<file path="src/rtl/dragonfang_pkg.sv">
// dragonfang_pkg: shared SEW encodings, packer state and mask-density helper
package dragonfang_pkg;
  typedef enum logic [1:0] {SEW_8, SEW_16, SEW_32, SEW_64} sew_t;
  typedef enum logic {ACCUM, HOLD} pack_state_t;
  function automatic logic [3:0] mask_bits_per_chunk(sew_t s);
    return 4'd8 >> s;
  endfunction
endpackage

</file>
<file path="src/rtl/vector_mask_chunk_align.sv">
// vector_mask_chunk_align: positions the live bits of a chunk mask at the fill pointer
module vector_mask_chunk_align
  import dragonfang_pkg::*;
#(
  parameter int MASK_W = 64,
  parameter int PW = $clog2(MASK_W)
) (
  input  logic [7:0]        in_mask,
  input  sew_t              sew,
  input  logic [PW-1:0]     ptr,
  output logic [MASK_W-1:0] data,
  output logic [MASK_W-1:0] wen
);
  logic [7:0] nmask;
  assign nmask = 8'((9'd1 << mask_bits_per_chunk(sew)) - 9'd1);
  assign data = MASK_W'(in_mask & nmask) << ptr;
  assign wen = MASK_W'(nmask) << ptr;
endmodule

</file>
<file path="src/rtl/vector_mask_packer.sv">
// vector_mask_packer: packs per-chunk comparison mask bits into dense mask words
module vector_mask_packer
  import dragonfang_pkg::*;
#(
  parameter int MASK_W = 64
) (
  input  logic                      clk,
  input  logic                      rst_n,
  input  sew_t                      sew_i,
  input  logic                      in_valid,
  output logic                      in_ready,
  input  logic [7:0]                in_mask,
  input  logic                      in_last,
  output logic                      out_valid,
  input  logic                      out_ready,
  output logic [MASK_W-1:0]         out_mask,
  output logic [$clog2(MASK_W):0]   out_count,
  output logic                      out_last
);
  localparam int PW = $clog2(MASK_W);
  localparam int CW = PW + 1;
  pack_state_t state_q, state_d;
  sew_t sew_q, sew_eff;
  logic [PW-1:0] ptr;
  logic [CW-1:0] fill;
  logic [MASK_W-1:0] acc, data, wen, merged, tail;
  logic accept, close;
  assign out_valid = state_q == HOLD;
  assign in_ready = !out_valid || out_ready;
  assign accept = in_valid && in_ready;
  assign sew_eff = ptr == '0 ? sew_i : sew_q;
  assign fill = CW'(ptr) + CW'(mask_bits_per_chunk(sew_eff));
  assign close = accept && (fill == CW'(MASK_W) || in_last);
  assign merged = (acc & ~wen) | data;
  assign tail = {MASK_W{1'b1}} >> (CW'(MASK_W) - fill);
  vector_mask_chunk_align #(.MASK_W(MASK_W), .PW(PW)) u_align (
    .in_mask (in_mask),
    .sew     (sew_eff),
    .ptr     (ptr),
    .data    (data),
    .wen     (wen)
  );
  always_comb begin
    state_d = state_q;
    state_d = close ? HOLD : (out_valid && out_ready) ? ACCUM : state_q;
  end
  always_ff @(posedge clk or negedge rst_n) begin
    if (!rst_n) begin
      state_q <= ACCUM;
      sew_q <= SEW_8;
      ptr <= '0;
      acc <= '0;
      out_mask <= '0;
      out_count <= '0;
      out_last <= 1'b0;
    end else begin
      state_q <= state_d;
      if (accept && ptr == '0) sew_q <= sew_i;
      if (close) begin
        acc <= '0;
        ptr <= '0;
        out_mask <= merged & tail;
        out_count <= fill;
        out_last <= in_last;
      end else if (accept) begin
        acc <= merged;
        ptr <= fill[PW-1:0];
      end
    end
  end
endmodule

</file>
<file path="config.mk">
export PLATFORM = asap7
export DESIGN_NAME = vector_mask_packer
export DESIGN_NICKNAME = d
export VERILOG_FILES = /design/src/rtl/dragonfang_pkg.sv /design/src/rtl/vector_mask_chunk_align.sv /design/src/rtl/vector_mask_packer.sv
export SDC_FILE = /design/constraint.sdc
export NUM_CORES = 1
export LEC_CHECK = 0
export ABC_AREA = 1
export CAP_MARGIN = 40
export CORE_MARGIN = 1
export CORE_UTILIZATION = 50
export CORNER = BC
export DETAILED_ROUTE_END_ITERATION = 8
export DONT_BUFFER_PORTS = 1
export PLACE_DENSITY = 0.67
export SLEW_MARGIN = 20
export SYNTH_ARGS = -nofsm -noshare
export SYNTH_HDL_FRONTEND = slang
export SYNTH_HIERARCHICAL = 1
export SYNTH_MINIMUM_KEEP_SIZE = 0
export SYNTH_SLANG_ARGS = --single-unit
</file>
<file path="constraint.sdc">
# times in ps, capacitances in fF
create_clock -name clk -period 330 [get_ports clk]
set_clock_uncertainty 15 [all_clocks]
set_input_delay 16.5 -clock clk [delete_from_list [all_inputs] [get_ports clk]]
set_output_delay 16.5 -clock clk [all_outputs]
set_load 1 [all_outputs]
</file>
After elaboration in Yosys (flattened, before gate mapping). Cells that the tools add are included.

Flip-flop bits (word level): 145. Output and inout bits: 74.

Add/sub/neg operators: 3. Bitwise logic cells: 5. Reductions and logical operators: 10. Muxes and demuxes: 7. Shifts and indexed selects: 5. Equal/unequal tests: 1.

Operators with widths (number): $and A64 B64 Y64 (2); $mux W64 (2); $not A64 Y64 (1); $or A64 B64 Y64 (1); $shl A64 B6 Y64 (1); $shl A8 B6 Y64 (1); $shr A64 B7 Y64 const A (1); $mux W6 (2); $and A8 B8 Y8 (1); $shl A1 B4 Y8 const A (1); $sub A8 B1 Y8 const B (1); $add A6 B4 Y7 (1); $eq A7 B7 Y1 const B (1); $sub A7 B7 Y7 const A (1); $logic_not A6 Y1 (1); $logic_and A1 B1 Y1 (4); $reduce_bool A2 Y1 (2); $shr A4 B2 Y4 const A (1); $logic_or A1 B1 Y1 (2); $mux W1 (2); $mux W2 (1); $logic_not A1 Y1 (1).

Depth between registers and ports, before layout. Gate-level depths: netlist of the first run.

Word-level depth: 11. Mapped depth: 20.

Hierarchy. Netlist of the first run, hierarchy kept.

Modules (own cells, without submodules): vector_mask_packer (seq. area each 54.967 um^2, cells an instance 1004, area each 134.559 um^2, times used 1); vector_mask_chunk_align (seq. area each 0.000 um^2, cells an instance 401, area each 40.387 um^2, times used 1).

Worst setup path before layout of the first run. OpenSTA, ideal clock, no wires.

Kind: register to register. Start point: register ptr[1]. End point: register out_mask[1]. Cell stages (with the launch flop): 18. Setup time: 15.1 ps. Buffers on the path: 3. Slack: -36.4 ps. Data arrival time: 336.3 ps. Cells stage by stage: DFFASRHQNx1 BUFx4f NAND2x2 INVx2 NAND2x2 OAI21x1 NAND2x1 NAND3x1 NAND2x2 XNOR2x2 NOR2x2 OAI21x1 BUFx4f XOR2x2 BUFx4f NAND2x1 NOR2x1 OAI21x1.

Longest elaborated chain between the ends: 10.

RTL lines: start: declaration (RTL line vector_mask_packer.sv:24) `logic [PW-1:0] ptr;`; start signal: assignment (RTL line vector_mask_packer.sv:67) `ptr <= fill[PW-1:0];`; branches (longest 10 deep; another with $add A6 B4 Y7); end signal: assignment (RTL line vector_mask_packer.sv:62) `out_mask <= merged & tail;`; end: declaration (RTL line vector_mask_packer.sv:16) `output logic [MASK_W-1:0] out_mask,`.

Several ways; the timed one is not identified. A chain may end at the register's enable or synchronous reset.

Final worst setup path of the first run.
Start point: register ptr[4]. End point: register out_mask[22].

The elaborated chain is that of the path after synthesis.

==> results of run 1 <==
==> registers in the layout, summed over array words and instances (netlist names) <==
signal     count
acc           64
out_mask      64
out_count      7
ptr            6
sew_q          2
out_last       1
out_valid      1
==> metrics by stage <==
step                total power (uW)  setup WS (ps)
detailed placement              5790          -15.9
global route                    7110          -31.0
finish                          6910          -20.0
CTS                             6640          -14.6
global placement                5770          -11.0
floorplan                       4630          -29.9
==> cells in the mapped netlist (4+ instances only) <==
| library cell | count | share of area, % |
|---|---|---|
| AND3x1 | 30 | 1.5 |
| NOR3x1 | 7 | 0.64 |
| NAND3x2 | 5 | 0.83 |
| NOR2x1 | 168 | 8.4 |
| DFFASRHQNx1 | 145 | 31 |
| BUFx2 | 48 | 2.0 |
| NAND2x2 | 15 | 1.3 |
| NAND3x1 | 33 | 3.0 |
| AOI211x1 | 57 | 5.7 |
| NAND2x1 | 172 | 8.6 |
| OR2x2 | 4 | 0.20 |
| XOR2x2 | 7 | 0.64 |
| OAI21x1 | 129 | 8.6 |
| AND2x2 | 83 | 4.2 |
| INVx2 | 7 | 0.23 |
| AOI21x1 | 88 | 5.9 |
| OA21x2 | 92 | 5.4 |
| AO21x1 | 40 | 2.0 |
| BUFx3 | 22 | 1.1 |
| NOR2x2 | 5 | 0.42 |
| OR4x1 | 9 | 0.53 |
| BUFx4f | 11 | 0.73 |
| INVx1 | 208 | 5.2 |
==> critical path: cells and delay by family (launching register included) <==
| kind | cells | cell delay (ps) |
|---|---|---|
| AOI/OAI and AO/OA | 4 | 54 |
| DFF | 1 | 49 |
| and+or+nand+nor | 7 | 104 |
| buffers and inverters | 4 | 66 |
| xor gates and xnor gates | 1 | 31 |
==> timing repair <==
item,4_1_cts,5_1_grt
pin swaps,20,47
setup buffers,13,23
gates cloned,3,3
endpoints found under the setup margin,141,142
hold endpoints to repair,197,0
hold buffers,42,0
==> cells by family after synthesis <==
group	share of synthesized area, %
simple gates	29.9
xor+xnor	0.733
flops	31.4
buf+inv	9.94
compound gates	28.0
other cells	0.0250
==> worst max-delay path by stage <==
stage	startpoint	endpoint	slack, ps	depth (start not counted)
3_5_place_dp	ptr[0]$_DFFE_PN0P_	out_mask[20]$_DFFE_PN0P_	-16	15
6_report	ptr[4]$_DFFE_PN0P_	out_mask[22]$_DFFE_PN0P_	-20	16
3_3_place_gp	ptr[0]$_DFFE_PN0P_	acc[20]$_DFFE_PN0P_	-11	17
2_1_floorplan	ptr[1]$_DFFE_PN0P_	out_mask[46]$_DFFE_PN0P_	-30	18
4_1_cts	ptr[1]$_DFFE_PN0P_	out_mask[58]$_DFFE_PN0P_	-15	17
5_1_grt	ptr[0]$_DFFE_PN0P_	out_mask[23]$_DFFE_PN0P_	-31	17
==> power breakdown <==
group	internal, uW	switching (uW)	total (uW)
clock	365	276	641
combinational	2180	3250	5430
sequential	743	99.0	842
==> cell type report <==
type	count	area [sq um]	share of cell area (%)
Clock buffer	24	4.29	2.03
Timing Repair Buffer	226	25.0	11.9
Inverter	215	9.65	4.58
Tie cell	145	6.34	3.01
Clock inverter	8	0.627	0.298
Multi-Input combinational cell	957	106	50.2
Tap cell	136	3.97	1.88
Sequential cell	145	55.0	26.1
==> layer usage <==
layer / GRT usage (%) / vias to the layer above / routed length (microns)
M7: 0 / - / 0
M6: 0 / 0 / 0
M5: 2.28 / 0 / 90
M4: 3.07 / 77 / 493
M3: 26.0 / 864 / 2290
M2: 30.8 / 7543 / 1660
M1: - / 4954 / -
==> impl_metrics.json, run 1 <==
{
  "area_delta_synth_final_pct": 20.5,
  "cp_slowest_cell": "DFFASRHQNx1",
  "htreeDepth": 4,
  "cts_tree": "built",
  "die-width_microns": 20.7,
  "clockBufferDepth": 2,
  "drt_wl_total_microns": 4540,
  "dp.cells": 1740,
  "async_reset_ff_share_pct": 100,
  "drc": 0,
  "setup_slack_ps": -20.0,
  "worst_path_largest_cell_delay_ps": 49,
  "antenna_cells": 0,
  "worstPathArrival_ps": 384,
  "min_period_over_period_pct": 106,
  "maxSlewViolCount": 0,
  "clkTransAtPathRegs_ps": 12,
  "drt-initial-drc-count": 233,
  "die_area_sq_um": 429,
  "max_slew_margin_pct": 40.1,
  "final_cell_mix": "200 x INVx1, 152 x NOR2x1, 148 x NAND2x1, 145 x DFFASRHQNx1, 145 x TIEHIx1",
  "min-delay-start": "in_mask[0]",
  "core_sq_um": 342,
  "setup_viol": 140,
  "final_cell_area_sq_um": 211,
  "grt_start_max_net_pins": 139,
  "die_h_microns": 20.7,
  "ctsRootBufferMaster": "BUFx4",
  "syn_area_per_cell_sq_um": 0.125,
  "grt.total_usage_pct": 12.7,
  "nFillCells": 1826,
  "worstPathRequired_ps": 364,
  "placed_area_sq_um": 194,
  "cp_max_fo": 15,
  "max-cap-violations": 0,
  "via_count": 13400,
  "cts.sinks": 145,
  "syn_area_sq_um": 175,
  "reg2reg_depth": 16,
  "worstMarginPinSlew_ps": 192,
  "path_cells": "NAND2x2 -> INVx2 -> NAND2x2 -> OAI21x1 -> NAND2x2 -> BUFx3 -> OAI21x1 -> NAND2x2 -> XNOR2x2 -> NOR2x2 -> NAND3x2 -> AOI21x1 -> BUFx6f -> BUFx6f -> NAND2x1 -> OAI21x1",
  "cp-end-kind": "register",
  "hpwlAfterDp_microns": 3380,
  "cts_made_buffers": 17,
  "rsz0062_at_grt": "yes",
  "layout_commonest_cell": "INVx1",
  "hp-class": "input port to register",
  "start_util_pct": 51.1,
  "rows": 68,
  "synthCells": 1405,
  "r2r_start": "ptr[4]$_DFFE_PN0P_",
  "ys_ff_latch": 145,
  "clock.fmax_ghz": 2.86,
  "post_drt_via_cell_ratio": 7.24,
  "grt_pass1_vias": 11800,
  "yosysUniqueCellTypes": 36,
  "grt_remaining_overflow": 0,
  "yosysWarnings": 33,
  "io_pins": 89,
  "rr_endpoint": "out_mask[22]$_DFFE_PN0P_",
  "status": "finished with violations",
  "failed_checks": "negative setup slack",
  "drive_above_1_share_pct": 31.0,
  "ir_drop_v": 0.0160,
  "whs_ps": 6.90,
  "ant_nets": 0,
  "synthFlopType": "DFFASRHQNx1",
  "setup_tns_ps": -1674,
  "gp_congestion": 0.599,
  "r2r_slack_ps": -20,
  "finalHoldViolations": 0,
  "firstDrtPassIters": 4,
  "crit_top_cell": "NAND2x2",
  "period_needed_ps": 350,
  "clk_latency_ps": 65,
  "hold_path_end": "out_mask[32]$_DFFE_PN0P_",
  "synth_seq_area_share_pct": 31.4,
  "fin_util_pct": 61.6,
  "p_per_area_nw_per_um2": 32800,
  "nNetsFinal": 1722,
  "finalNonFillerCells": 1856,
  "crit_type": "register to register",
  "holdPathStages": 7,
  "leakage_uw": 0.122,
  "critPathLaunchType": "register",
  "io_buffers": 0,
  "wl_per_cell_microns": 2.44,
  "grt_pass1_wl_microns": 6780
}
No activity file was read; power rests on OpenSTA's default activity.
==> run 2: changes to the inputs <==
SKIP_LAST_GASP = 1   (was default)
==> impl_metrics.json, run 2 (synthesis results as in run 1) <==
{
  "status": "finished with violations",
  "failed_checks": "negative setup slack",
  "critPathLaunchType": "register",
  "die_area_sq_um": 429,
  "area_delta_synth_final_pct": 21.1,
  "period_needed_ps": 352,
  "via_count": 13600,
  "cp_max_fo": 5,
  "rows": 68,
  "die_h_microns": 20.7,
  "layout_commonest_cell": "INVx1",
  "finalHoldViolations": 0,
  "grt_use_m4_pct": 3.07,
  "grt_remaining_overflow": 0,
  "die-width_microns": 20.7,
  "max_slew_margin_pct": 33.6,
  "cp_slowest_cell": "DFFASRHQNx1",
  "worstPathRequired_ps": 364,
  "path_cells": "NAND2x2 -> NOR2x2 -> NAND3x1 -> NAND2x2 -> BUFx3 -> NAND3x1 -> NAND2x2 -> XNOR2x2 -> BUFx3 -> BUFx3 -> NAND2x1 -> NAND2x1 -> NOR2x1 -> AOI21x1 -> NOR2x2 -> OAI21x1",
  "gp_congestion": 0.599,
  "core_sq_um": 342,
  "drc": 0,
  "grt.total_usage_pct": 12.7,
  "use_m2_pct": 30.8,
  "final_cell_mix": "200 x INVx1, 149 x NOR2x1, 149 x NAND2x1, 145 x DFFASRHQNx1, 145 x TIEHIx1",
  "ctsRootBufferMaster": "BUFx4",
  "top_usage_layer": "M2",
  "m3_usage_pct": 26.0,
  "nFillCells": 1811,
  "fin_util_pct": 61.9,
  "reg.largest.list": "acc: 64 flops, out_mask: 64 flops, out_count: 7 flops",
  "start_util_pct": 51.1,
  "cts.sinks": 145,
  "drt_wl_total_microns": 4560,
  "drive_above_1_share_pct": 31.7,
  "io_pins": 89,
  "worst_path_largest_cell_delay_ps": 49,
  "crit_type": "register to register",
  "firstDrtPassIters": 4,
  "cts_tree": "built",
  "antenna_cells": 0,
  "clkTransAtPathRegs_ps": 12,
  "leakage_uw": 0.123,
  "maxSlewViolCount": 0,
  "grt_pass1_wl_microns": 6780,
  "whs_ps": 7.41,
  "rsz0062_at_grt": "yes",
  "setup_viol": 136,
  "hpwlAfterDp_microns": 3380,
  "clock.fmax_ghz": 2.84,
  "total_power_uw": 7010,
  "worstMarginPinSlew_ps": 212,
  "clockBufferDepth": 2,
  "ant_nets": 0,
  "cp-end-kind": "register",
  "clk_latency_ps": 65,
  "wl_per_cell_microns": 2.45,
  "worstPathArrival_ps": 387,
  "post_drt_via_cell_ratio": 7.32,
  "drt-initial-drc-count": 262,
  "grt_start_max_net_pins": 139,
  "ir_drop_v": 0.0166,
  "hp-class": "input port to register",
  "p_per_area_nw_per_um2": 33100,
  "cts_made_buffers": 17,
  "setup_slack_ps": -22.4,
  "min_period_over_period_pct": 107,
  "htreeDepth": 4,
  "max-cap-violations": 0,
  "io_buffers": 0,
  "nNetsFinal": 1730,
  "grt_pass1_vias": 11800
}
-- run 2: cell types whose count changed in the layout (fill, tap and decap cells not counted), moves of 3 or more --
cell / delta
NAND3x1: -3
BUFx3: +9
NOR2x2: +3
NOR2x1: -3
NAND3x2: +3
-- run 2: layer usage --
layer	up-vias	wire (microns)	share of wire [%]
M2	7654	1650	36
M1	4965	-	-
M3	942	2300	50
M5	0	91	2.0
M6	0	0	0
M7	-	0	0
M4	80	523	11
-- run 2: cell type report --
type	instances	area [sq um]	share of cell area [%]
clock buffer	24	4.29	2.02
timing repair buffer	234	25.6	12.1
inverter	215	9.65	4.56
tap	136	3.97	1.87
multi-input combinational	957	106	50.2
clock inverter	8	0.627	0.296
sequential	145	55.0	25.9
tie	145	6.34	2.99
-- run 2: report_power, final --
group          total [uW]  internal (uW)  switching (uW)
logic                5530           2240            3290
clock network         642            365             277
registers             841            743            98.1
total                7010           3350            3660
-- run 2: metrics by stage --
step / worst slack (ps) / std cells / instance area, sq um / TNS (ps)
after floorplan: -29.9 / 1549 / 183 / -3288
after global placement: -11.0 / 1739 / 193 / -788
after detailed placement: -15.9 / 1740 / 194 / -1481
after CTS: -14.6 / 1830 / 205 / -1266
after global routing: -31.1 / 1864 / 212 / -3017
final: -22.4 / 1864 / 212 / -1531
-- run 2: worst max-delay path, delay by kind of cell (launching register included) --
kind / cells / cell delay, ps
AOI/OAI and AO/OA: 2 / 37
xor gates and xnor gates: 1 / 27
buffers and inverters: 3 / 45
DFF: 1 / 49
and+or+nand+nor: 10 / 157
-- run 2: final timing paths --
path	end	slack [ps]	start	cells past startpoint
max	out_mask[20]$_DFFE_PN0P_	-22	ptr[4]$_DFFE_PN0P_	16
min	out_mask[32]$_DFFE_PN0P_	7	in_mask[0]	7
max reg2reg	out_mask[20]$_DFFE_PN0P_	-22	ptr[4]$_DFFE_PN0P_	16
min reg2reg	out_mask[31]$_DFFE_PN0P_	26	out_mask[31]$_DFFE_PN0P_	1
max in group asynchronous	acc[36]$_DFFE_PN0P_	158	rst_n	8
min in group asynchronous	out_mask[46]$_DFFE_PN0P_	8	rst_n	7
-- run 2: timing repair --
action | in CTS | in global routing
setup buffers | 13 | 30
cloned | 3 | 5
hold buffers | 42 | 0
hold endpoints to repair | 197 | 0
setup endpoints to repair | 141 | 142
pin swaps | 20 | 57
==> run 3: changes to the inputs <==
CTS_BUF_LIST = BUFx4_ASAP7_75t_R BUFx8_ASAP7_75t_R BUFx16f_ASAP7_75t_R   (was default)
==> impl_metrics.json, run 3 (synthesis results as in run 1) <==
{
  "status": "finished with violations",
  "failed_checks": "negative setup slack",
  "grt_start_max_net_pins": 117,
  "total_power_uw": 7010,
  "final_cell_mix": "198 x INVx1, 164 x NOR2x1, 147 x NAND2x1, 145 x DFFASRHQNx1, 145 x TIEHIx1",
  "start_util_pct": 51.1,
  "p_comb_share_pct": 75.5,
  "setup_slack_ps": -20.7,
  "drt_wl_total_microns": 4560,
  "grt_pass1_vias": 11900,
  "core_sq_um": 342,
  "ir_drop_v": 0.0170,
  "clk_latency_ps": 82,
  "clkTransAtPathRegs_ps": 13,
  "via_count": 13600,
  "worstMarginPinSlew_ps": 169,
  "layout_commonest_cell": "INVx1",
  "grt_pass1_wl_microns": 6850,
  "cts_tree": "built",
  "m2_length_microns": 1650,
  "die_area_sq_um": 429,
  "die_h_microns": 20.7,
  "worstPathRequired_ps": 377,
  "nNetsFinal": 1735,
  "hp-class": "input port to register",
  "m4_length_microns": 515,
  "io_buffers": 0,
  "p_per_area_nw_per_um2": 33100,
  "period_needed_ps": 351,
  "antenna_cells": 0,
  "cp_max_fo": 13,
  "wl_per_cell_microns": 2.44,
  "rsz0062_at_grt": "yes",
  "cts.sinks": 145,
  "wl_m3_microns": 2320,
  "power_frac_seq_pct": 12.0,
  "leakage_uw": 0.124,
  "io_pins": 89,
  "highest_layer": "M5",
  "grt_remaining_overflow": 0,
  "placed_area_sq_um": 194,
  "worstPathArrival_ps": 398,
  "rows": 68,
  "hpwlAfterDp_microns": 3380,
  "final_cell_area_sq_um": 212,
  "drc": 0,
  "clkPwrFrac_pct": 12.5,
  "die-width_microns": 20.7,
  "p_int_uw": 3400,
  "critPathLaunchType": "register",
  "post_drt_via_cell_ratio": 7.25,
  "cts_made_buffers": 17,
  "ctsRootBufferMaster": "BUFx4",
  "drt-initial-drc-count": 232,
  "setup_viol": 135,
  "maxSlewViolCount": 0,
  "max-cap-violations": 0,
  "cp-end-kind": "register",
  "switching_share_pct": 51.4,
  "p_sw_uw": 3610,
  "max_slew_margin_pct": 47.2,
  "htreeDepth": 4,
  "drive_above_1_share_pct": 30.9,
  "reg.largest.list": "acc: 64 flops, out_mask: 64 flops, out_count: 7 flops",
  "clock.fmax_ghz": 2.85,
  "clockBufferDepth": 2,
  "min_period_over_period_pct": 106,
  "finalHoldViolations": 0,
  "area_delta_synth_final_pct": 21.3,
  "ant_nets": 0,
  "firstDrtPassIters": 4,
  "gp_congestion": 0.599,
  "grt.total_usage_pct": 12.9,
  "crit_type": "register to register",
  "whs_ps": 3.70
}
-- run 3: worst paths after layout --
kind	start	endpoint	slack (ps)	depth (start not counted)
max	ptr[4]$_DFFE_PN0P_	out_mask[23]$_DFFE_PN0P_	-21	17
min	in_mask[5]	out_mask[31]$_DFFE_PN0P_	4	8
max reg2reg	ptr[4]$_DFFE_PN0P_	out_mask[23]$_DFFE_PN0P_	-21	17
min reg2reg	out_mask[31]$_DFFE_PN0P_	out_mask[31]$_DFFE_PN0P_	25	1
max in group asynchronous	rst_n	out_mask[58]$_DFFE_PN0P_	196	9
min in group asynchronous	rst_n	out_count[6]$_DFFE_PN0P_	8	8
-- run 3: power groups by stage --
stage,combinational (uW),sequential (uW),clock (uW)
after CTS,5100,841,881
final,5300,841,876
after global placement,4920,850,0
after detailed placement,4940,851,0
after floorplan,3790,835,0
after global routing,5460,849,905
-- run 3: cell type report --
type | count | area (sq um)
Fill cell | 1790 | 130
Timing Repair Buffer | 239 | 25.3
Sequential cell | 145 | 55.0
Tap cell | 136 | 3.97
Clock buffer | 24 | 6.24
Multi-Input combinational cell | 957 | 105
Inverter | 215 | 9.70
Tie cell | 145 | 6.34
Clock inverter | 8 | 0.627
-- run 3: worst max-delay path: stages (launching register included) --
cell	delay, ps
DFFASRHQNx1	49
NAND2x2	18
NOR2x2	18
NAND3x1	17
NAND2x2	13
BUFx3	18
NAND2x2	10
XOR2x2	23
BUFx6f	15
NAND3x2	14
NAND2x2	11
NAND3x2	15
AOI21x1	17
INVx3	16
BUFx6f	17
BUFx12f	18
NAND2x1	10
OAI21x1	6
-- run 3: repair_timing --
| item | CTS | global route |
|---|---|---|
| setup buffers | 17 | 17 |
| setup endpoints to repair | 141 | 142 |
| hold buffers | 56 | 1 |
| cloned | 3 | 4 |
| endpoints found under the hold margin | 290 | 18 |
| pin swaps | 27 | 34 |
-- run 3: metrics by stage --
| step | instances | utilization (%) | setup TNS [ps] | setup WS, ps |
|---|---|---|---|---|
| 6_report | 1869 | 62.0 | -1496 | -20.7 |
| 5_1_grt | 1869 | 62.0 | -2914 | -29.8 |
| 4_1_cts | 1848 | 60.7 | -1201 | -15.9 |
| 3_5_place_dp | 1740 | 56.6 | -1481 | -15.9 |
| 3_3_place_gp | 1739 | 56.5 | -788 | -11.0 |
| 2_1_floorplan | 1549 | - | -3288 | -29.9 |
-- run 3: per-layer routing --
layer / vias to the layer above / GRT usage [%]
M1: 4979 / -
M2: 7600 / 30.8
M3: 891 / 26.6
M4: 82 / 3.34
M5: 0 / 2.00
M6: 0 / 0
M7: - / 0
